This run uses the IHP SG13G2 PDK with a modified .lib file. The gates' delay, capacitance and power values were changed, so the results differ from those of the original IHP SG13G2. The other PDK files (.lef, .gds, wire RC) are unchanged.

$ cat src/rtl/pfc_pkg.sv
// Shared constants for the parametrised frame counter: FSM state encoding and TX/RX mode values.
// State values are fixed so other blocks can decode them.
package pfc_pkg;

    localparam logic [1:0] PFC_IDLE = 2'd0;
    localparam logic [1:0] PFC_RUN  = 2'd1;
    localparam logic [1:0] PFC_LAST = 2'd2;

    localparam logic PFC_MODE_RX = 1'b0;
    localparam logic PFC_MODE_TX = 1'b1;

endpackage

$ cat src/rtl/param_frame_counter.sv
// Frame counter: counts frame-done strobes up to a latched terminal index, flags last frame / done.
// All outputs registered (visible 1 cycle after the causing strobe); no backpressure, strobes always accepted.
module param_frame_counter
    import pfc_pkg::*;
#(
    parameter int CNT_W = 8
) (
    input  logic             i_pfc_clk,
    input  logic             i_pfc_rst,
    input  logic             i_pfc_start,
    input  logic [CNT_W-1:0] i_pfc_no_frms,
    input  logic             i_pfc_mode,
    input  logic             i_pfc_frm_done,
    input  logic             i_pfc_abort,
    input  logic             i_pfc_auto_reload,
    output logic [CNT_W-1:0] o_pfc_frm_idx,
    output logic             o_pfc_last_frame,
    output logic             o_pfc_done,
    output logic             o_pfc_busy,
    output logic             o_pfc_err
);

    logic [1:0]       state_q, state_d;
    logic [CNT_W-1:0] idx_q, idx_d;
    logic [CNT_W-1:0] term_q, term_d;
    logic             done_d, err_d;
    logic [CNT_W-1:0] idx_inc;
    logic [CNT_W-1:0] start_term;
    logic             start_bad;

    assign idx_inc    = idx_q + 1'b1;
    // TX runs N frames, RX runs N+1; N-1 wraps in CNT_W bits but N=0 TX is rejected anyway.
    assign start_term = (i_pfc_mode == PFC_MODE_TX) ? (i_pfc_no_frms - 1'b1) : i_pfc_no_frms;
    assign start_bad  = (i_pfc_mode == PFC_MODE_TX) && (i_pfc_no_frms == '0);

    always_comb begin
        state_d = state_q;
        idx_d   = idx_q;
        term_d  = term_q;
        done_d  = 1'b0;
        err_d   = 1'b0;
        case (state_q)
            PFC_IDLE: begin
                if (!i_pfc_abort && i_pfc_start) begin
                    if (start_bad) begin
                        err_d = 1'b1;
                    end else begin
                        term_d  = start_term;
                        idx_d   = '0;
                        state_d = (start_term == '0) ? PFC_LAST : PFC_RUN;
                    end
                end
            end
            PFC_RUN: begin
                if (i_pfc_abort) begin
                    state_d = PFC_IDLE;
                    idx_d   = '0;
                end else if (i_pfc_frm_done) begin
                    idx_d   = idx_inc;
                    state_d = (idx_inc == term_q) ? PFC_LAST : PFC_RUN;
                end
            end
            PFC_LAST: begin
                if (i_pfc_abort) begin
                    state_d = PFC_IDLE;
                    idx_d   = '0;
                end else if (i_pfc_frm_done) begin
                    done_d = 1'b1;
                    idx_d  = '0;
                    if (i_pfc_auto_reload) begin
                        state_d = (term_q == '0) ? PFC_LAST : PFC_RUN;
                    end else begin
                        state_d = PFC_IDLE;
                    end
                end
            end
            default: begin
                state_d = PFC_IDLE;
                idx_d   = '0;
            end
        endcase
    end

    always_ff @(posedge i_pfc_clk) begin
        if (i_pfc_rst) begin
            state_q          <= PFC_IDLE;
            idx_q            <= '0;
            term_q           <= '0;
            o_pfc_last_frame <= 1'b0;
            o_pfc_done       <= 1'b0;
            o_pfc_busy       <= 1'b0;
            o_pfc_err        <= 1'b0;
        end else begin
            state_q          <= state_d;
            idx_q            <= idx_d;
            term_q           <= term_d;
            o_pfc_last_frame <= (state_d == PFC_LAST);
            o_pfc_done       <= done_d;
            o_pfc_busy       <= (state_d != PFC_IDLE);
            o_pfc_err        <= err_d;
        end
    end

    assign o_pfc_frm_idx = idx_q;

endmodule

$ cat config.mk
export PLATFORM = ihp-sg13g2
export DESIGN_NAME = param_frame_counter
export DESIGN_NICKNAME = d
export VERILOG_FILES = /design/src/rtl/pfc_pkg.sv /design/src/rtl/param_frame_counter.sv
export SDC_FILE = /design/constraint.sdc
export NUM_CORES = 1
export LEC_CHECK = 0
export ABC_AREA = 1
export BUFFER_PORTS_ARGS = -buffer_cell sg13g2_buf_4
export CORE_ASPECT_RATIO = 1.1
export CORE_UTILIZATION = 45
export DETAILED_ROUTE_END_ITERATION = 6
export HOLD_SLACK_MARGIN = 0.1
export LIB_FILES = /design/modified/sg13g2_stdcell_typ_1p20V_25C.lib
export PLACE_DENSITY = 0.66
export SLEW_MARGIN = 20
export SYNTH_ARGS = -nofsm -noshare
export SYNTH_HDL_FRONTEND = slang
export SYNTH_SLANG_ARGS = --single-unit
$ cat constraint.sdc
create_clock -name i_pfc_clk -period 2.1 [get_ports i_pfc_clk]
set_input_delay 0.21 -clock i_pfc_clk [delete_from_list [all_inputs] [get_ports i_pfc_clk]]
set_output_delay 0.21 -clock i_pfc_clk [all_outputs]
set_load 0.005 [all_outputs]
$ cat ihp-sg13g2_excerpts/config.mk
# Excerpt of ihp-sg13g2/config.mk
# A value set with ?= is a default, which the design's own settings replace.
export DONT_USE_CELLS += \
sg13g2_lgcp_1 \
sg13g2_sighold \
sg13g2_slgcp_1 \
sg13g2_dfrbp_2
export IO_PLACER_V ?= Metal2
export IO_PLACER_H ?= Metal3
export CORE_MARGIN ?= 17.5
export PLACE_DENSITY ?= 0.65
export MIN_ROUTING_LAYER    ?= Metal2
export MAX_ROUTING_LAYER    ?= Metal5
$ cat ihp-sg13g2_excerpts/tech.lef
# Excerpt of ihp-sg13g2/lef/sg13g2_tech.lef
LAYER Metal2
  TYPE ROUTING ;
  DIRECTION VERTICAL ;
  PITCH 0.48 ;
  WIDTH 0.20 ;
END Metal2
LAYER Metal3
  TYPE ROUTING ;
  DIRECTION HORIZONTAL ;
  PITCH 0.42 ;
  WIDTH 0.20 ;
END Metal3
LAYER Metal4
  TYPE ROUTING ;
  DIRECTION VERTICAL ;
  PITCH 0.48 ;
  WIDTH 0.20 ;
END Metal4
LAYER Metal5
  TYPE ROUTING ;
  DIRECTION HORIZONTAL ;
  PITCH 0.42 ;
  WIDTH 0.20 ;
END Metal5
# Excerpt of ihp-sg13g2/lef/sg13g2_stdcell.lef
SITE CoreSite
  CLASS CORE ;
  SIZE 0.48 BY 3.78 ;
END CoreSite
$ cat ihp-sg13g2_excerpts/setRC.tcl
# Excerpt of ihp-sg13g2/setRC.tcl
# Resistance in kohm and capacitance in pF, per um of wire. Final timing uses extracted values instead.
set_layer_rc -layer Metal2 -resistance 2.53519E-03 -capacitance 1.69121E-04
set_layer_rc -layer Metal3 -resistance 1.54329E-03 -capacitance 1.82832E-04
set_layer_rc -layer Metal4 -resistance 6.31424E-04 -capacitance 1.66454E-04
set_layer_rc -layer Metal5 -resistance 6.84051E-04 -capacitance 8.57431E-05
set_wire_rc -signal -resistance 2.07259E-03 -capacitance 1.73072E-04
set_wire_rc -clock -resistance 2.48603E-03 -capacitance 1.44812E-04
$ cat ihp-sg13g2_excerpts/modified/cells.lib
/* Modified .lib (not the original IHP SG13G2 values) */
/* An excerpt, not the whole library; the values are the modified ones that the flow read. It holds,
   for a selection of cell families, the type with the most total area after synthesis of run 1. It
   also covers part of the worst setup path after layout of run 1. Delay tables are given for some
   arcs of that path, cut to the rows and columns near its slews and loads. The other tables are
   samples, cut to their first index points. Everything else is left out. */
/* /design/modified/sg13g2_stdcell_typ_1p20V_25C.lib (modified) */
library (sg13g2_stdcell_typ_1p20V_25C) {
  delay_model : table_lookup;
  capacitive_load_unit (1,pf);
  leakage_power_unit : "1pW";
  time_unit : "1ns";
  voltage_unit : "1V";
  nom_voltage : 1.2;
  power_lut_template (POWER_7x7ds1) {
    variable_1 : input_transition_time;
    variable_2 : total_output_net_capacitance;
  }
  lu_table_template (TIMING_DELAY_7x7ds1) {
    variable_1 : input_net_transition;
    variable_2 : total_output_net_capacitance;
  }
  power_lut_template (passive_POWER_7x1ds1) {
    variable_1 : input_transition_time;
  }
  cell (sg13g2_a21oi_2) {
    area : 14.5152;
    cell_leakage_power : 295.34;
    pin (Y) {
      direction : "output";
      function : "!((A1*A2)+B1)";
      max_capacitance : 0.6;
      timing () {
        related_pin : "A1";
        timing_sense : negative_unate;
        timing_type : combinational;
        cell_rise (TIMING_DELAY_7x7ds1) {
          index_1 ("0.0186, 0.0966");
          index_2 ("0.001, 0.0468");
          values ( \
            "0.0345783, 0.144601", \
            "0.0545113, 0.170823" \
          );
        }
      }
    }
    pin (A1) {
      direction : "input";
      capacitance : 0.00569678;
      rise_capacitance : 0.00564295;
      fall_capacitance : 0.0057506;
    }
    pin (A2) {
      direction : "input";
      capacitance : 0.00595867;
      rise_capacitance : 0.00604793;
      fall_capacitance : 0.00586942;
    }
    pin (B1) {
      direction : "input";
      capacitance : 0.00552731;
      rise_capacitance : 0.00566602;
      fall_capacitance : 0.00538859;
    }
  }
  cell (sg13g2_buf_16) {
    area : 45.36;
    cell_leakage_power : 2521.41;
    pin (X) {
      direction : "output";
      function : "A";
      max_capacitance : 4.8;
      timing () {
        related_pin : "A";
        timing_sense : positive_unate;
        timing_type : combinational;
        cell_rise (TIMING_DELAY_7x7ds1) {
          index_1 ("0.0186, 0.0966");
          index_2 ("0.001, 0.3744, 0.624");
          values ( \
            "0.0492532, 0.114349, 0.153123", \
            "0.0823768, 0.148523, 0.187215" \
          );
        }
      }
    }
    pin (A) {
      direction : "input";
      capacitance : 0.0218239;
      rise_capacitance : 0.0221898;
      fall_capacitance : 0.0214579;
    }
  }
  cell (sg13g2_dfrbpq_1) {
    area : 48.9888;
    cell_leakage_power : 561.568;
    pin (Q) {
      direction : "output";
      function : "IQ";
      max_capacitance : 0.3;
      timing () {
        related_pin : "CLK";
        timing_sense : non_unate;
        timing_type : rising_edge;
        cell_rise (TIMING_DELAY_7x7ds1) {
          index_1 ("0.0186, 0.0966");
          index_2 ("0.0234, 0.039");
          values ( \
            "0.241496, 0.28871", \
            "0.283075, 0.330416" \
          );
        }
      }
    }
    pin (CLK) {
      direction : "input";
      capacitance : 0.00324053;
      rise_capacitance : 0.00347414;
      fall_capacitance : 0.00296797;
      internal_power () {
        rise_power (passive_POWER_7x1ds1) {
          index_1 ("0.0186, 0.0966, 0.174");
          values ( \
            "0.0202156, 0.0195087, 0.019557" \
          );
        }
      }
    }
    pin (D) {
      direction : "input";
      capacitance : 0.00166096;
      rise_capacitance : 0.00164915;
      fall_capacitance : 0.00167277;
    }
    pin (RESET_B) {
      direction : "input";
      capacitance : 0.00595139;
      rise_capacitance : 0.00596301;
      fall_capacitance : 0.0059417;
    }
    ff (IQ,IQN) {
      clear : "RESET_B'";
      clocked_on : "CLK";
      next_state : "D";
    }
  }
  cell (sg13g2_inv_1) {
    area : 5.4432;
    cell_leakage_power : 118.446;
    pin (Y) {
      direction : "output";
      function : "!(A)";
      max_capacitance : 0.3;
      timing () {
        related_pin : "A";
        timing_sense : negative_unate;
        timing_type : combinational;
        cell_rise (TIMING_DELAY_7x7ds1) {
          index_1 ("0.0186, 0.0966, 0.174");
          index_2 ("0.001, 0.0234, 0.039");
          values ( \
            "0.0162461, 0.0670686, 0.101228", \
            "0.0314684, 0.100629, 0.13615", \
            "0.0390728, 0.127214, 0.166877" \
          );
        }
      }
      internal_power () {
        related_pin : "A";
        rise_power (POWER_7x7ds1) {
          index_1 ("0.0186, 0.0966");
          index_2 ("0.001, 0.0234");
          values ( \
            "0.00168539, 0.00216731", \
            "0.00168489, 0.00189904" \
          );
        }
      }
    }
    pin (A) {
      direction : "input";
      capacitance : 0.00361299;
      rise_capacitance : 0.00367819;
      fall_capacitance : 0.00354779;
    }
  }
  cell (sg13g2_nand2_1) {
    area : 7.2576;
    cell_leakage_power : 134.868;
    pin (Y) {
      direction : "output";
      function : "!(A*B)";
      max_capacitance : 0.3;
      timing () {
        related_pin : "A";
        timing_sense : negative_unate;
        timing_type : combinational;
        cell_fall (TIMING_DELAY_7x7ds1) {
          index_1 ("0.0186, 0.0966");
          index_2 ("0.001, 0.0234");
          values ( \
            "0.0238179, 0.0980722", \
            "0.0418156, 0.130823" \
          );
        }
      }
      internal_power () {
        related_pin : "B";
        rise_power (POWER_7x7ds1) {
          index_1 ("0.0186, 0.0966");
          index_2 ("0.001, 0.0234, 0.039");
          values ( \
            "0.00214833, 0.00231082, 0.00228364", \
            "0.00198032, 0.00216089, 0.00216662" \
          );
        }
      }
    }
    pin (A) {
      direction : "input";
      capacitance : 0.00285707;
      rise_capacitance : 0.00289836;
      fall_capacitance : 0.00281578;
    }
    pin (B) {
      direction : "input";
      capacitance : 0.00294834;
      rise_capacitance : 0.00306507;
      fall_capacitance : 0.0028316;
    }
  }
  cell (sg13g2_nand3_1) {
    area : 9.072;
    pin (Y) {
      direction : "output";
      function : "!(A*B*C)";
      max_capacitance : 0.3;
      timing () {
        related_pin : "C";
        timing_sense : negative_unate;
        timing_type : combinational;
        cell_fall (TIMING_DELAY_7x7ds1) {
          index_1 ("0.0186, 0.0966");
          index_2 ("0.001, 0.0234");
          values ( \
            "0.0451494, 0.152085", \
            "0.0654854, 0.176773" \
          );
        }
      }
    }
    pin (A) {
      direction : "input";
      capacitance : 0.00285097;
      rise_capacitance : 0.00288658;
      fall_capacitance : 0.00281536;
    }
    pin (B) {
      direction : "input";
      capacitance : 0.0029794;
      rise_capacitance : 0.00308376;
      fall_capacitance : 0.00287503;
    }
    pin (C) {
      direction : "input";
      capacitance : 0.00294938;
      rise_capacitance : 0.00306925;
      fall_capacitance : 0.00282951;
    }
  }
  cell (sg13g2_nand4_1) {
    area : 10.8864;
    pin (Y) {
      direction : "output";
      function : "!(A*B*C*D)";
      max_capacitance : 0.3;
      timing () {
        related_pin : "A";
        timing_sense : negative_unate;
        timing_type : combinational;
        cell_fall (TIMING_DELAY_7x7ds1) {
          index_1 ("0.0186, 0.0966");
          index_2 ("0.001, 0.0234");
          values ( \
            "0.0451423, 0.186606", \
            "0.0657942, 0.212906" \
          );
        }
      }
    }
    pin (A) {
      direction : "input";
      capacitance : 0.00284232;
      rise_capacitance : 0.00287345;
      fall_capacitance : 0.00281118;
    }
    pin (B) {
      direction : "input";
      capacitance : 0.00298024;
      rise_capacitance : 0.00307591;
      fall_capacitance : 0.00288455;
    }
    pin (C) {
      direction : "input";
      capacitance : 0.00299878;
      rise_capacitance : 0.00310704;
      fall_capacitance : 0.00289052;
    }
    pin (D) {
      direction : "input";
      capacitance : 0.00296935;
      rise_capacitance : 0.00309006;
      fall_capacitance : 0.00284865;
    }
  }
  cell (sg13g2_nor2_1) {
    area : 7.2576;
    cell_leakage_power : 111.947;
    pin (Y) {
      direction : "output";
      function : "!(A+B)";
      max_capacitance : 0.3;
      timing () {
        related_pin : "A";
        timing_sense : negative_unate;
        timing_type : combinational;
        cell_rise (TIMING_DELAY_7x7ds1) {
          index_1 ("0.0186, 0.0966");
          index_2 ("0.001, 0.0234");
          values ( \
            "0.0390115, 0.160813", \
            "0.0610179, 0.189757" \
          );
        }
      }
    }
    pin (A) {
      direction : "input";
      capacitance : 0.00434817;
      rise_capacitance : 0.00430742;
      fall_capacitance : 0.00438893;
    }
    pin (B) {
      direction : "input";
      capacitance : 0.00417426;
      rise_capacitance : 0.00427966;
      fall_capacitance : 0.00406884;
    }
  }
  cell (sg13g2_o21ai_1) {
    area : 9.072;
    cell_leakage_power : 276.075;
    pin (Y) {
      direction : "output";
      function : "!((A1+A2)*B1)";
      max_capacitance : 0.3;
      timing () {
        related_pin : "A1";
        timing_sense : negative_unate;
        timing_type : combinational;
        cell_rise (TIMING_DELAY_7x7ds1) {
          index_1 ("0.0186, 0.0966, 0.174");
          index_2 ("0.001, 0.0234, 0.039");
          values ( \
            "0.0741941, 0.248226, 0.367392", \
            "0.105837, 0.284196, 0.403676", \
            "0.126411, 0.314979, 0.434897" \
          );
        }
      }
    }
    pin (A1) {
      direction : "input";
      capacitance : 0.00418072;
      rise_capacitance : 0.00429558;
      fall_capacitance : 0.00406586;
    }
    pin (A2) {
      direction : "input";
      capacitance : 0.00414234;
      rise_capacitance : 0.00437415;
      fall_capacitance : 0.00391054;
    }
    pin (B1) {
      direction : "input";
      capacitance : 0.00397994;
      rise_capacitance : 0.00409153;
      fall_capacitance : 0.00386835;
    }
  }
  cell (sg13g2_or2_2) {
    area : 10.8864;
    cell_leakage_power : 255.541;
    pin (X) {
      direction : "output";
      function : "(A+B)";
      max_capacitance : 0.6;
      timing () {
        related_pin : "A";
        timing_sense : positive_unate;
        timing_type : combinational;
        cell_rise (TIMING_DELAY_7x7ds1) {
          index_1 ("0.0186, 0.0966");
          index_2 ("0.001, 0.0468");
          values ( \
            "0.0699063, 0.145096", \
            "0.113528, 0.189525" \
          );
        }
      }
    }
    pin (A) {
      direction : "input";
      capacitance : 0.00252977;
      rise_capacitance : 0.0025177;
      fall_capacitance : 0.00254185;
    }
    pin (B) {
      direction : "input";
      capacitance : 0.00235214;
      rise_capacitance : 0.00240611;
      fall_capacitance : 0.00229816;
    }
  }
  cell (sg13g2_tiehi) {
    area : 7.2576;
    cell_leakage_power : 68.518;
    pin (L_HI) {
      direction : "output";
      function : "1";
    }
  }
}
(results with the modified .lib)
# Yosys cells after proc, flatten, opt, wreduce, memory -nomap -nowiden
# Cells that the tools add are included.
[totals]
latchBits = 0
ff_bits = 22
ram_bits = 0
word_cells = 54
input_bits = 15
out_inout_bits = 12
mem_bits_ro = 0
n_memories = 0
[op_classes]
magnitude_cmp = 0
n_bitwise = 4
mux = 21
n_shift = 0
reduce_logical = 12
eq_ne = 8
add_sub_neg = 2
multipliers = 0
div = 0
[ops]
columns = ["operator", "n"]
rows = [
  ["$mux 8", 7],
  ["$logic_not 8->1", 3],
  ["$pmux 8 s3", 1],
  ["$mux 2", 10],
  ["$add 8x1->8 const B", 1],
  ["$eq 8x8->1", 1],
  ["$sub 8x1->8 const B", 1],
  ["$ne 3x3->1 const B", 2],
  ["$pmux 2 s3", 1],
  ["$reduce_or 3->1", 2],
  ["$eq 2x2->1 const B", 2],
  ["$ne 2x2->1 const B", 2],
  ["$not 1->1", 4],
  ["$reduce_and 4->1", 1],
  ["$reduce_and 3->1", 1],
  ["$eq 2x1->1 const B", 1],
  ["$logic_and 1x1->1", 2],
  ["$logic_not 2->1", 1],
  ["$mux 1", 2],
  ["$reduce_bool 2->1", 1],
  ["$logic_not 1->1", 1],
]

# Longest topological paths before layout
# Gate-level depths: netlist of run 1.
[depth]
word_depth = 8
depth_mapped = 15
ltp_nobuf = 15

# Worst setup path after synthesis of run 1
# Ideal clock, no wire load.
[synth_path]
kind = "input -> register"
from = "in i_pfc_no_frms[0]"
to = "reg idx_q[3], in the netlist o_pfc_frm_idx[3]"
required_time_ns = 1.966
stages = 15
setup_slack_ns = 0.940
path_buffers = 1
t_arrival_ns = 1.025
setup_time_ns = 0.134
path_cell_list = "inv_2 -> nand2_2 -> inv_2 -> nand2_2 -> inv_2 -> nand3_1 -> or2_2 -> nor2_2 -> nand2_2 -> nand2b_2 -> nand3_1 -> buf_4 -> nand2_2 -> nand2_1 -> a21oi_2"
[synth_between]
elab_chain_len = 4
[synth_lines]
columns = ["element", "line", "source"]
rows = [
  ["start: declaration", "param_frame_counter.sv:11", "input logic [CNT_W-1:0] i_pfc_no_frms,"],
  ["$logic_not 8->1", "param_frame_counter.sv:34", "assign start_bad = (i_pfc_mode == PFC_MODE_TX) && (i_pfc_no_frms == '0);"],
  ["$logic_and 1x1->1", "param_frame_counter.sv:34", ""],
  ["$ne 2x2->1 (no line)", "n/a", ""],
  ["$reduce_and 4->1 (no line)", "n/a", ""],
  ["end signal: assignment", "param_frame_counter.sv:95", "idx_q <= idx_d;"],
  ["end: declaration", "param_frame_counter.sv:24", "logic [CNT_W-1:0] idx_q, idx_d;"],
]
# No other way between the ends.
# A chain may end at the register's enable or synchronous reset.

# Worst setup path after layout of run 1
[layout_path]
from = "reg idx_q[0], in the netlist o_pfc_frm_idx[0]"
to = "reg o_pfc_busy"
[layout_between]
elab_chain_len = 7
[layout_lines]
columns = ["element", "line", "source"]
rows = [
  ["$add 8x1->8", "param_frame_counter.sv:31", "assign idx_inc = idx_q + 1'b1;"],
  ["$eq 8x8->1", "param_frame_counter.sv:60", "state_d = (idx_inc == term_q) ? PFC_LAST : PFC_RUN;"],
  ["$mux 2", "param_frame_counter.sv:60", ""],
  ["$mux 2", "param_frame_counter.sv:58", "end else if (i_pfc_frm_done) begin"],
  ["$mux 2", "param_frame_counter.sv:55", "if (i_pfc_abort) begin"],
  ["$pmux 2 s3", "param_frame_counter.sv:42", "case (state_q)"],
  ["$reduce_bool 2->1", "param_frame_counter.sv:99", "o_pfc_busy <= (state_d != PFC_IDLE);"],
  ["end signal: assignment", "param_frame_counter.sv:99", ""],
  ["end: declaration", "param_frame_counter.sv:19", "output logic o_pfc_busy,"],
]
# No other way between the ends.

# The excerpt's cells in the synthesized netlist of run 1
[synth_cell_usage]
columns = ["cell_type", "n", "area_um2"]
rows = [
  ["dfrbpq_1", 21, 1028.8],
  ["nand2_1", 63, 457.2],
  ["nand3_1", 23, 208.7],
  ["inv_1", 25, 136.1],
  ["a21oi_2", 8, 116.1],
  ["nor2_1", 8, 58.1],
  ["nand4_1", 5, 54.4],
  ["buf_16", 1, 45.4],
  ["o21ai_1", 5, 45.4],
  ["or2_2", 1, 10.9],
  ["tiehi", 1, 7.3],
  ["types not in the excerpt (14)", 54, 535.2],
  ["all cells", 215, 2703.5],
]

# Slew, load and delay along the final worst setup path of run 1
# Loads are pin plus wire capacitance. Wire resistance can move a delay away from a plain table lookup.
[layout_launch]
kind = "register -> register"
launch_clock_arrival_ns = 0.1692
[layout_path_arcs]
columns = ["cell_type", "arc", "edge_in_out", "wire_delay_in_ns", "input_transition_ns", "fanout", "load_cap_pF", "cell_delay_ns", "t_out_ns"]
rows = [
  ["dfrbpq_1", "CLK -> Q", "rise -> rise", 0.0000, 0.0379, 7, 0.0364, 0.2906, 0.4598],
  ["nand2_1", "B -> Y", "rise -> fall", 0.0006, 0.1663, 4, 0.0157, 0.1198, 0.5803],
  ["inv_1", "A -> Y", "fall -> rise", 0.0001, 0.0909, 2, 0.0076, 0.0502, 0.6306],
  ["nand4_1", "A -> Y", "rise -> fall", 0.0000, 0.0398, 3, 0.0115, 0.1178, 0.7484],
  ["inv_1", "A -> Y", "fall -> rise", 0.0001, 0.1292, 2, 0.0099, 0.0652, 0.8137],
  ["nand2_1", "A -> Y", "rise -> fall", 0.0001, 0.0521, 4, 0.0155, 0.0835, 0.8973],
  ["nand2b_1", "B -> Y", "fall -> rise", 0.0002, 0.0846, 1, 0.0041, 0.0467, 0.9441],
  ["nand2_1", "A -> Y", "rise -> fall", 0.0000, 0.0343, 2, 0.0076, 0.0502, 0.9943],
  ["inv_1", "A -> Y", "fall -> rise", 0.0001, 0.0449, 2, 0.0072, 0.0372, 1.0316],
  ["nand2_1", "A -> Y", "rise -> fall", 0.0000, 0.0322, 1, 0.0036, 0.0359, 1.0676],
  ["nand2_1", "A -> Y", "fall -> rise", 0.0000, 0.0302, 2, 0.0083, 0.0378, 1.1054],
  ["nand3_1", "C -> Y", "rise -> fall", 0.0000, 0.0370, 1, 0.0033, 0.0610, 1.1664],
  ["nand2_1", "A -> Y", "fall -> rise", 0.0000, 0.0509, 1, 0.0062, 0.0382, 1.2046],
  ["nand2_1", "A -> Y", "rise -> fall", 0.0001, 0.0381, 1, 0.0037, 0.0378, 1.2425],
  ["nand2_1", "A -> Y", "fall -> rise", 0.0000, 0.0285, 2, 0.0088, 0.0384, 1.2810],
  ["nand3_1", "B -> Y", "rise -> fall", 0.0001, 0.0471, 1, 0.0032, 0.0604, 1.3415],
]
[layout_capture]
t_arrival_ns = 1.3415
required_time_ns = 2.1443
setup_slack_ns = 0.8028

(results with the modified .lib)
==> summary.txt, run 1 <==
Run status
  • Outcome: finished clean

Clock network
  • TritonCTS Sinks: 21
  • CTS Buf Count: 5
  • CTS tree: built
  • Clk root buf: buf_4
  • Worst-case clock buffer depth: 2
  • # hold bufs at CTS: 0
  • CTS resizes: 0
  • Postcts setup bufs: 0
  • Clock transition at path regs: 0.04 ns
  • H-tree depth: 2
  • Insertion delay to the later sink of the worst-skew pair: 0.17 ns

Logic synthesis
  • Top cells by area, synth: dfrbpq_1, nand2_1, nand3_1
  • Syn. warnings: 1
  • Yosys reg bits: 21
  • Post-synthesis cell area: 2703 sq um
  • Yosys cell types: 25
  • Seq/Total Area, Yosys: a little under two fifths
  • Top cell type by total area after synthesis: dfrbpq_1
  • Gate Count Post-Synth: 215
  • Post-synth top area share: 38.05%
  • Synth Area per Inst: approximately 13 sq um

Layout
  • Fraction of layout cells with a size suffix above 1: 21.11%
  • Final design utilization: 56.40%
  • Syn-to-layout area delta: 21.61%
  • Most frequent cells in the layout: nand2_1, buf_4, inv_1
  • Fin nets: approximately 280
  • # diodes: 0
  • Most common cell after layout, fill and taps aside: nand2_1
  • Fill cells: 355

Floorplanning
  • Initial Util: 46.37%
  • IO Count: 27
  • Core ar.: 5830 sq um
  • Cell Rows: 21
  • Die height: 116.3 microns
  • Die Area: ~13000 sq um
  • Die W: 108.9 microns
  • N_taps: 0

Timing
  • Minimum clock period: 1.297 ns
  • Setup TNS: 0 ns
  • Worst-margin pin slew: 0.2872 ns
  • Worst Skew: 0.004388 ns
  • Max-fanout violation count: 0
  • Relative slew slack: 88.55%
  • RSZ-0062 raised after global routing: false
  • Final-report hold violation count: 0
  • F_max: 770.9 MHz
  • Final period utilization: ~62%
  • Final setup viols: 0
  • Fin. max-slew vios: 0

Min path
  • Worst min-delay path category: in2reg

Place
  • HPWL after detailed placement: 3789 microns
  • PortBufs: 26
  • Placer Congestion: 0.4740

Critical path
  • WP data required: 2.14 ns
  • Reg2Reg Setup Slack: 0.80 ns
  • Critical Path End Type: register
  • WS Path Type: reg2reg
  • Startpoint types: register
  • Crit path arrival time: 1.34 ns
  • Worst-path fanout max: 7

Flow run
  • Total of max-cap violations: 0

Global routing
  • Largest net degree at the start of global routing: 9
  • Total gr overflow: 0
  • Vias in the first global route: approximately 1300
  • Gr usage total: 5.183%
  • First-pass GRT wire length: 7372 microns
  • Initial antenna violation count: 0

Route
  • Initial detailed-routing violation count: 71
  • Drt drc: 0
  • Detailed Routing Iterations Pass 1: 4
  • Metal4 wire length: 105 microns
  • Total Routed Length: roughly 4500 microns
  • Vias per inst: between 5 and 6
  • WL Metal3: 1776 microns
  • DR vias: around 1400
  • Routed WL per cell: around 17 microns
  • Antenna viol nets, final: 0
  • DRT Metal2 WL: 2598 microns

Power and ir drop
  • Switch share: 11.04%
  • Int Power: ~1.3 mW
  • Gate power share: 6.9%
  • Pwr dens: 433.0 nW/um^2
  • Switching power: between 0.15 and 0.2 mW
  • Pleak: 214.9 nW
  • Seq pwr share: between 70 and 80%
  • Clock share of power: 21.1%
  • Maximum vdd drop: 3.130 mV
  • Total power: 1.423 mW
[power by group through the flow]
| stage | Clock, mW | Combinational [mW] | Sequential, mW |
|---|---|---|---|
| after floorplan | 0 | 0.0622 | 1.03 |
| after global placement | 0 | 0.0971 | 1.04 |
| after detailed placement | 0 | 0.0981 | 1.04 |
| after CTS | 0.312 | 0.0982 | 1.02 |
| after global routing | 0.322 | 0.110 | 1.02 |
| final | 0.301 | 0.0980 | 1.02 |
[routing by layer]
metal / up-vias / track usage, % / part of all wire [%]
Metal1: 795 / - / -
Metal2: 540 / 14.07 / 58
Metal3: 23 / 7.503 / 40
Metal4: 0 / 0.07584 / 2.3
Metal5: - / 0 / 0
[state kept, by name (all words and copies together) (netlist names)]
name              flops
o_pfc_busy            1
o_pfc_done            1
o_pfc_err             1
o_pfc_frm_idx         8
o_pfc_last_frame      1
state_q               1
term_q                8
[worst paths after layout]
kind,to,depth (start not counted),startpoint
worst max-delay path,o_pfc_busy,15,o_pfc_frm_idx[0]
worst min-delay path,o_pfc_done,2,i_pfc_rst
worst max register to register,o_pfc_busy,15,o_pfc_frm_idx[0]
worst min register to register,term_q[3],2,term_q[3]
[synth_stat cells]
| master | number |
|---|---|
| nor2_2 | 2 |
| o21ai_1 | 5 |
| nor2_1 | 8 |
| or2_2 | 1 |
| inv_1 | 25 |
| inv_2 | 6 |
| nand4_1 | 5 |
| buf_4 | 1 |
| nand2b_2 | 1 |
| nor2b_1 | 5 |
| dfrbpq_1 | 21 |
| nand3_1 | 23 |
| nand3b_1 | 7 |
| a21oi_1 | 9 |
| a221oi_1 | 1 |
| nand2_2 | 5 |
| buf_16 | 1 |
| a21oi_2 | 8 |
| nand2b_1 | 11 |
| nand2_1 | 63 |
| nor3_1 | 2 |
| or2_1 | 1 |
| nor4_1 | 2 |
| tiehi | 1 |
| buf_1 | 1 |
[cell type report]
| cell class | instances | area [sq um] | share of cell area (%) |
|---|---|---|---|
| clock buffer | 8 | 99.79 | 3.035 |
| sequential | 21 | 1029 | 31.29 |
| inverter | 31 | 179.6 | 5.464 |
| multi-input combinational | 159 | 1421 | 43.21 |
| tie | 21 | 152.4 | 4.636 |
| timing repair buffer | 30 | 406.4 | 12.36 |
[metrics by stage]
step                cell area (sq um)  instances  worst slack [ns]  hold WS (ns)
floorplan                        2849        235            0.9402        0.2651
global placement                 3188        262            0.7333        0.3120
detailed placement               3188        262            0.7021        0.3180
CTS                              3288        270            0.7818        0.1705
global route                     3288        270            0.6192        0.1727
finish                           3288        270            0.8028        0.1780
[logic make-up after synthesis]
logic type | count (synthesis) | synth area share (%)
simple gates | 136 | 43.02
buf+inv | 34 | 9.128
compound gates | 23 | 9.530
flops | 21 | 38.05
other cells | 1 | 0.2685
[worst max-delay path, stage by stage, from the launching register on]
cell	delay (ns)
dfrbpq_1	0.29
nand2_1	0.12
inv_1	0.05
nand4_1	0.12
inv_1	0.07
nand2_1	0.08
nand2b_1	0.05
nand2_1	0.05
inv_1	0.04
nand2_1	0.04
nand2_1	0.04
nand3_1	0.06
nand2_1	0.04
nand2_1	0.04
nand2_1	0.04
nand3_1	0.06
(Power assumes the default switching activity.)
==> run 2, diff against run 1 <==
--- a/config.mk
+++ b/config.mk
@@ -5,14 +5,14 @@
 export SDC_FILE = /design/constraint.sdc
 export NUM_CORES = 1
 export LEC_CHECK = 0
-export ABC_AREA = 1
+export ABC_AREA = 0
 export BUFFER_PORTS_ARGS = -buffer_cell sg13g2_buf_4
 export CORE_ASPECT_RATIO = 1.1
 export CORE_UTILIZATION = 45
 export DETAILED_ROUTE_END_ITERATION = 6
 export HOLD_SLACK_MARGIN = 0.1
 export LIB_FILES = /design/modified/sg13g2_stdcell_typ_1p20V_25C.lib
-export PLACE_DENSITY = 0.66
+export PLACE_DENSITY = 0.7
 export SLEW_MARGIN = 20
 export SYNTH_ARGS = -nofsm -noshare
 export SYNTH_HDL_FRONTEND = slang
==> constraint.sdc (replaced) <==
create_clock -name i_pfc_clk -period 1.06 [get_ports i_pfc_clk]
set_input_delay 0.106 -clock i_pfc_clk [delete_from_list [all_inputs] [get_ports i_pfc_clk]]
set_output_delay 0.106 -clock i_pfc_clk [all_outputs]
set_load 0.005 [all_outputs]
(results with the modified .lib)
==> run 2 against run 1 <==
Against the previous run:
- the run now ends with negative setup slack unresolved
- non-clock buffer count increased by 27
- final area up 3.1%
- largest cell class unchanged
- cell count down 7.0%
- hold slack got worse by 0.038 ns
==> summary.txt, run 2 <==
Min path
  • Number of cells on the worst hold path: 3 (+1)
  • Hold Crit Start: i_pfc_no_frms[6]
  • Hold endpoint: term_q[6]
  • Worst min-delay path category: in2reg

Route
  • Antenna viol nets, final: 0 (unchanged)
  • Routed WL per cell: 20.79 microns (+25%)
  • WL Metal3: 2019 microns (+14%)
  • Metal4 wire length: 158 microns (+50%)
  • Drt drc: 0 (unchanged)
  • DR vias: 1440 (+6.0%)
  • Total Routed Length: 5218 microns (+16%)
  • DRT Metal2 WL: 3040 microns (+17%)
  • Detailed Routing Iterations Pass 1: 4 (unchanged)
  • Vias per inst: 5.737 (+14%)
  • Initial detailed-routing violation count: 107 (+51%)
  • Max layer used: Metal4

Timing
  • Setup TNS: -0.07683 ns (-0.07683 ns)
  • Fin. max-slew vios: 0 (unchanged)
  • RSZ-0062 raised after global routing: true
  • F_max: 913.5 MHz (+19%)
  • Final-report hold violation count: 0 (unchanged)
  • Minimum clock period: 1.095 ns (-0.2025 ns)
  • Worst-margin pin slew: 0.2469 ns (-0.04033 ns)
  • Max-fanout violation count: 0 (unchanged)
  • Final period utilization: 103.3% (+42 points)
  • Final setup viols: 3 (+3)
  • Setup slack after layout: -0.03472 ns (-0.8375 ns)
  • Worst Skew: 0.003167 ns (-0.001221 ns)
  • Relative slew slack: 90.15% (+1.6 points)

Floorplanning
  • Core ar.: 5334 sq um (-8.5%)
  • Die height: 113.2 microns (-2.6%)
  • Cell Rows: 20 (-4.8%)
  • Initial Util: 46.94% (+0.56 points)
  • IO Count: 27 (unchanged)
  • Die W: 106.1 microns (-2.6%)
  • N_taps: 0 (unchanged)
  • Die Area: 12020 sq um (-5.1%)

Clock network
  • CTS Buf Count: 5 (unchanged)
  • Worst-case clock buffer depth: 2 (unchanged)
  • Clk root buf: buf_4
  • CTS tree: built
  • H-tree depth: 2 (unchanged)
  • TritonCTS Sinks: 21 (unchanged)
  • Insertion delay to the later sink of the worst-skew pair: 0.17 ns (about the same)
  • Clock transition at path regs: 0.04 ns (about the same)

Global routing
  • Largest net degree at the start of global routing: 9 (unchanged)
  • Vias in the first global route: 1388 (+6.0%)
  • Initial antenna violation count: 0 (unchanged)
  • First-pass GRT wire length: 8337 microns (+13%)
  • Gr usage total: 6.349% (+1.2 points)
  • Total gr overflow: 0 (unchanged)

Place
  • HPWL after detailed placement: 4173 microns (+10%)
  • PortBufs: 26 (unchanged)
  • Place WS: -0.004703 ns (-0.7068 ns)
  • Placer Congestion: 0.5110 (+7.8%)

Layout
  • Syn-to-layout area delta: 35.43%
  • Fill cells: 295 (-17%)
  • Most common cell after layout, fill and taps aside: buf_4
  • Fin nets: 265 (-6.7%)
  • Area occupied by multi-input gates: 1401 sq um (-1.4%)
  • Fraction of layout cells with a size suffix above 1: 22.31% (+1.2 points)
  • Most frequent cells in the layout: buf_4, buf_1, tiehi
  • Register area: 1038 sq um (+0.88%)
  • # diodes: 0 (unchanged)

Logic synthesis
  • Complex-gate fraction of the synthesized area: 11.74% (+2.2 points)
  • Post-synthesis cell area: 2504 sq um (-7.4%)
  • Syn. warnings: 1 (unchanged)
  • Dominant synthesized flop cell: dfrbpq_1
  • Mux contribution to synthesized area: 0.7246% (+0.72 points)
  • Largest family of logic cells by synthesized area: simple AND/OR/NAND/NOR gates
  • Gate Count Post-Synth: 171 (-20%)
  • Synth Area per Inst: 14.64 sq um (+16%)
  • Simple-Gate Fraction of Synth Area: 36.02% (-7.0 points)
  • Post-synth top area share: 41.09% (+3.0 points)
  • Most numerous cell in the Yosys netlist: dfrbpq_1
  • Top cell type by total area after synthesis: dfrbpq_1
  • Xor-xnor portion of the synthesized cell area: 6.377% (+6.4 points)
  • Yosys cell types: 33 (+32%)
  • Yosys reg bits: 21 (unchanged)
  • Top cells by area, synth: dfrbpq_1, nor2_1, nor3_1
  • Commonest cells in the netlist: dfrbpq_1, nor2_1, nand2_1, nor3_1, nand3_1
  • Seq/Total Area, Yosys: 41.09% (+3.0 points)

Critical path
  • WP data required: 1.11 ns (-1.03 ns)
  • R2R cell count: 7 (-8)
  • WS Path Type: reg2reg
  • Worst-path fanout max: 8 (+1)
  • Worst r2r src: o_pfc_frm_idx[0]
  • Crit path arrival time: 1.14 ns (-0.20 ns)
  • Startpoint types: register
  • R2r endpoint: state_q[0]
  • Critical Path End Type: register
  • Reg2Reg Setup Slack: -0.03 ns (-0.84 ns)

Power and ir drop
  • Pleak: 179.3 nW (-17%)
  • Maximum vdd drop: 9.630 mV (+210%)
  • Total power: 2.890 mW (+100%)
  • Pwr dens: 852.2 nW/um^2 (+97%)

Run status
  • Failing checks: negative setup slack
  • Outcome: complete, but fails checks

Flow run
  • Total of max-cap violations: 0 (unchanged)
-- run 2: cell families after synthesis --
kind of cell	after synthesis
simple gates	96
compound gates	27
flops	21
buf+inv	14
xor+xnor	11
mux	1
other cells	1
-- run 2: worst max path at each step --
stage | endpoint | depth (start not counted) | from | slack, ns
floorplan | state_q[0] | 6 | o_pfc_frm_idx[1] | -0.02
global placement | o_pfc_last_frame | 5 | o_pfc_frm_idx[1] | 0.02
detailed placement | o_pfc_last_frame | 6 | o_pfc_frm_idx[1] | -0.005
CTS | o_pfc_last_frame | 6 | o_pfc_frm_idx[1] | -0.01
global route | o_pfc_frm_idx[7] | 7 | o_pfc_frm_idx[3] | -0.12
finish | state_q[0] | 7 | o_pfc_frm_idx[0] | -0.03
-- run 2: repair_timing --
action	CTS	global route
setup buffers	3	3
gates cloned	0	0
pin swaps	4	8
gates resized for setup	1	9
endpoints found under the setup margin	4	18
hold endpoints to repair	2	0
hold buffers	2	0
-- run 2: cell type report --
cell class              count  share of cell area (%)
flip-flops and latches     21                   30.60
clock buffers               8                   2.943
tie cells                  21                   4.494
multi-input cells         135                   41.31
repair buffers             57                   19.21
inverters                   9                   1.445
-- run 2: report_power, final --
group	switching [mW]	internal (mW)
combinational	0.116	0.136
sequential	0.0171	2.02
clock	0.209	0.395
-- run 2: metrics by stage --
stage          hold WS (ns)  cell area [sq um]  instances  utilization [%]
6_report             0.1404               3391        251            63.57
5_1_grt              0.1406               3391        251            63.57
3_3_place_gp         0.2562               3177        235            59.56
4_1_cts              0.1253               3339        248            62.59
3_5_place_dp         0.2568               3177        235            59.56
2_1_floorplan        0.2032               2656        191                -
-- run 2: worst max-delay path, cell delays in order, from the launching register on --
cell,delay (ns)
dfrbpq_2,0.21
buf_1,0.08
buf_1,0.14
nand3_1,0.13
or3_1,0.16
nand3_1,0.06
and3_1,0.15
a21oi_1,0.05
-- run 2: metal layers --
metal / vias up / global-route usage (%)
Metal5: - / 0
Metal4: 0 / 0
Metal3: 40 / 8.807
Metal2: 636 / 17.70
Metal1: 764 / -
==> run 3, diff against run 2 <==
--- a/config.mk
+++ b/config.mk
@@ -6,13 +6,12 @@
 export NUM_CORES = 1
 export LEC_CHECK = 0
 export ABC_AREA = 0
-export BUFFER_PORTS_ARGS = -buffer_cell sg13g2_buf_4
 export CORE_ASPECT_RATIO = 1.1
 export CORE_UTILIZATION = 45
 export DETAILED_ROUTE_END_ITERATION = 6
+export DONT_BUFFER_PORTS = 1
 export HOLD_SLACK_MARGIN = 0.1
 export LIB_FILES = /design/modified/sg13g2_stdcell_typ_1p20V_25C.lib
-export PLACE_DENSITY = 0.7
 export SLEW_MARGIN = 20
 export SYNTH_ARGS = -nofsm -noshare
 export SYNTH_HDL_FRONTEND = slang
(results with the modified .lib)
==> run 3 against run 2 <==
Against the previous run:
- the run still ends with negative setup slack unresolved
- via count shrank 6.1%
- fmax is 1.2% lower
- sequential power about the same
- largest cell class unchanged
==> summary.txt, run 3 (synthesized netlist as in run 2, its figures left out) <==
Run status
  • Outcome: complete, but fails checks
  • Failing checks: negative setup slack

Place
  • Placed instance area: 2787 sq um (-12%)
  • HPWL after detailed placement: 3955 microns (-5.2%)
  • Placer Congestion: 0.5164 (+1.1%)
  • PortBufs: 0 (-100%)
  • Post-Place Cells: 209 (-11%)
  • Place WS: -0.04990 ns (-0.04520 ns)

Route
  • Total Routed Length: 5022 microns (-3.8%)
  • DRT Metal2 WL: 2742 microns (-9.8%)
  • Vias per inst: 5.956 (+3.8%)
  • Detailed Routing Iterations Pass 1: 4 (unchanged)
  • Initial detailed-routing violation count: 97 (-9.3%)
  • Drt drc: 0 (unchanged)
  • Metal4 wire length: 219 microns (+39%)
  • DR vias: 1352 (-6.1%)
  • Routed WL per cell: 22.12 microns (+6.4%)
  • WL Metal3: 2061 microns (+2.1%)
  • Antenna viol nets, final: 0 (unchanged)

Critical path
  • Worst-path fanout max: 5 (-3)
  • Startpoint types: register
  • Critical Path End Type: register
  • R2r endpoint: o_pfc_frm_idx[7]
  • Reg2Reg Setup Slack: -0.05 ns (about the same)
  • WS Path Type: reg2reg
  • Crit path arrival time: 1.15 ns (about the same)
  • CP startpoint: o_pfc_frm_idx[0]
  • WP data required: 1.10 ns (about the same)
  • Critical Path Sink: o_pfc_frm_idx[7]
  • R2R cell count: 7 (unchanged)
  • Worst r2r src: o_pfc_frm_idx[0]

Clock network
  • Insertion delay to the later sink of the worst-skew pair: 0.18 ns (about the same)
  • CTS tree: built
  • H-tree depth: 2 (unchanged)
  • CTS Buf Count: 5 (unchanged)
  • Clk root buf: buf_4
  • Worst-case clock buffer depth: 2 (unchanged)
  • TritonCTS Sinks: 21 (unchanged)
  • Clock transition at path regs: 0.04 ns (about the same)

Power and ir drop
  • Pleak: 189.6 nW (+5.7%)
  • Total power: 2.826 mW (-2.2%)
  • Pwr dens: 925.9 nW/um^2 (+8.7%)
  • Maximum vdd drop: 5.928 mV (-38%)

Timing
  • Final Hold Slack: 0.1005 ns (-0.03990 ns)
  • Setup TNS: -0.1300 ns (-0.05313 ns)
  • RSZ-0062 raised after global routing: true
  • Final setup viols: 3 (unchanged)
  • F_max: 902.8 MHz (-1.2%)
  • Worst Skew: 0.003945 ns (+0.0007774 ns)
  • Setup slack after layout: -0.04761 ns (-0.01289 ns)
  • Minimum clock period: 1.108 ns (+0.01289 ns)
  • Relative slew slack: 90.63% (+0.48 points)
  • Worst-margin pin slew: 0.2348 ns (-0.01204 ns)
  • Final-report hold violation count: 0 (unchanged)
  • Fin. max-slew vios: 0 (unchanged)
  • Final period utilization: 104.5% (+1.2 points)
  • Max-fanout violation count: 0 (unchanged)

Floorplanning
  • Cell Rows: 20 (unchanged)
  • Initial Util: 46.94% (unchanged)
  • Die W: 106.1 microns (unchanged)
  • N_taps: 0 (unchanged)
  • Core ar.: 5334 sq um (unchanged)
  • Die Area: 12020 sq um (unchanged)
  • IO Count: 27 (unchanged)
  • Die height: 113.2 microns (unchanged)

Layout
  • Most frequent cells in the layout: buf_1, tiehi, nor2_1, dfrbpq_1, nor3_1
  • Syn-to-layout area delta: 21.88%
  • Fin nets: 241 (-9.1%)
  • Final Instance Area: 3052 sq um (-10%)
  • Most common cell after layout, fill and taps aside: buf_1
  • Fraction of layout cells with a size suffix above 1: 13.22% (-9.1 points)
  • # diodes: 0 (unchanged)
  • Final design utilization: 57.21% (-6.4 points)
  • Non-Filler Instances: 227 (-9.6%)

Global routing
  • Initial antenna violation count: 0 (unchanged)
  • Total gr overflow: 0 (unchanged)
  • First-pass GRT wire length: 8200 microns (-1.6%)
  • Gr usage total: 6.243% (-0.11 points)
  • Largest net degree at the start of global routing: 17 (+8)
  • Vias in the first global route: 1344 (-3.2%)

Min path
  • Worst min-delay path category: in2reg

Flow run
  • Total of max-cap violations: 0 (unchanged)
[run 3: cell types whose count changed in the layout (fill, tap and decap cells not counted), sizes merged]
cell / delta
buf: -28
dlygate4sd3: +4
[run 3: worst min path at each step]
stage	end	cells past startpoint	startpoint	slack (ns)
floorplan	term_q[7]	2	i_pfc_no_frms[7]	0.20
detailed placement	o_pfc_frm_idx[5]	1	i_pfc_rst	0.18
global route	term_q[7]	3	i_pfc_no_frms[6]	0.11
CTS	term_q[7]	3	i_pfc_no_frms[6]	0.10
finish	term_q[7]	3	i_pfc_no_frms[6]	0.10
global placement	term_q[7]	1	i_pfc_rst	0.17
[run 3: layout make-up]
class | count | area, sq um
timing repair buffer | 33 | 308.4
tie | 21 | 152.4
fill | 314 | 2283
clock buffer | 8 | 99.79
inverter | 9 | 48.99
multi-input combinational | 135 | 1404
sequential | 21 | 1038
[run 3: worst max-delay path: stages (launching register included)]
cell and delay [ns]:
dfrbpq_2 0.21, nand4_1 0.15, buf_2 0.13, nor3_2 0.15, buf_2 0.10, o21ai_1 0.07
nor3_1 0.10, nor3_1 0.06
[run 3: layer usage]
layer / global-route usage (%) / part of all wire (%)
Metal3: 8.900 / 41
Metal2: 16.93 / 55
Metal5: 0 / 0
Metal4: 0.1635 / 4.4
[run 3: power by group]
group	total, mW	internal (mW)	switching (mW)
logic	0.195	0.0988	0.0960
registers	2.03	2.02	0.0177
clock network	0.597	0.395	0.202
[run 3: timing repair]
item / CTS / global route
setup endpoints to repair: 3 / 18
resized for setup: 2 / 10
hold endpoints to repair: 19 / 0
setup buffers: 2 / 0
pin swaps: 2 / 3
hold buffers: 6 / 0
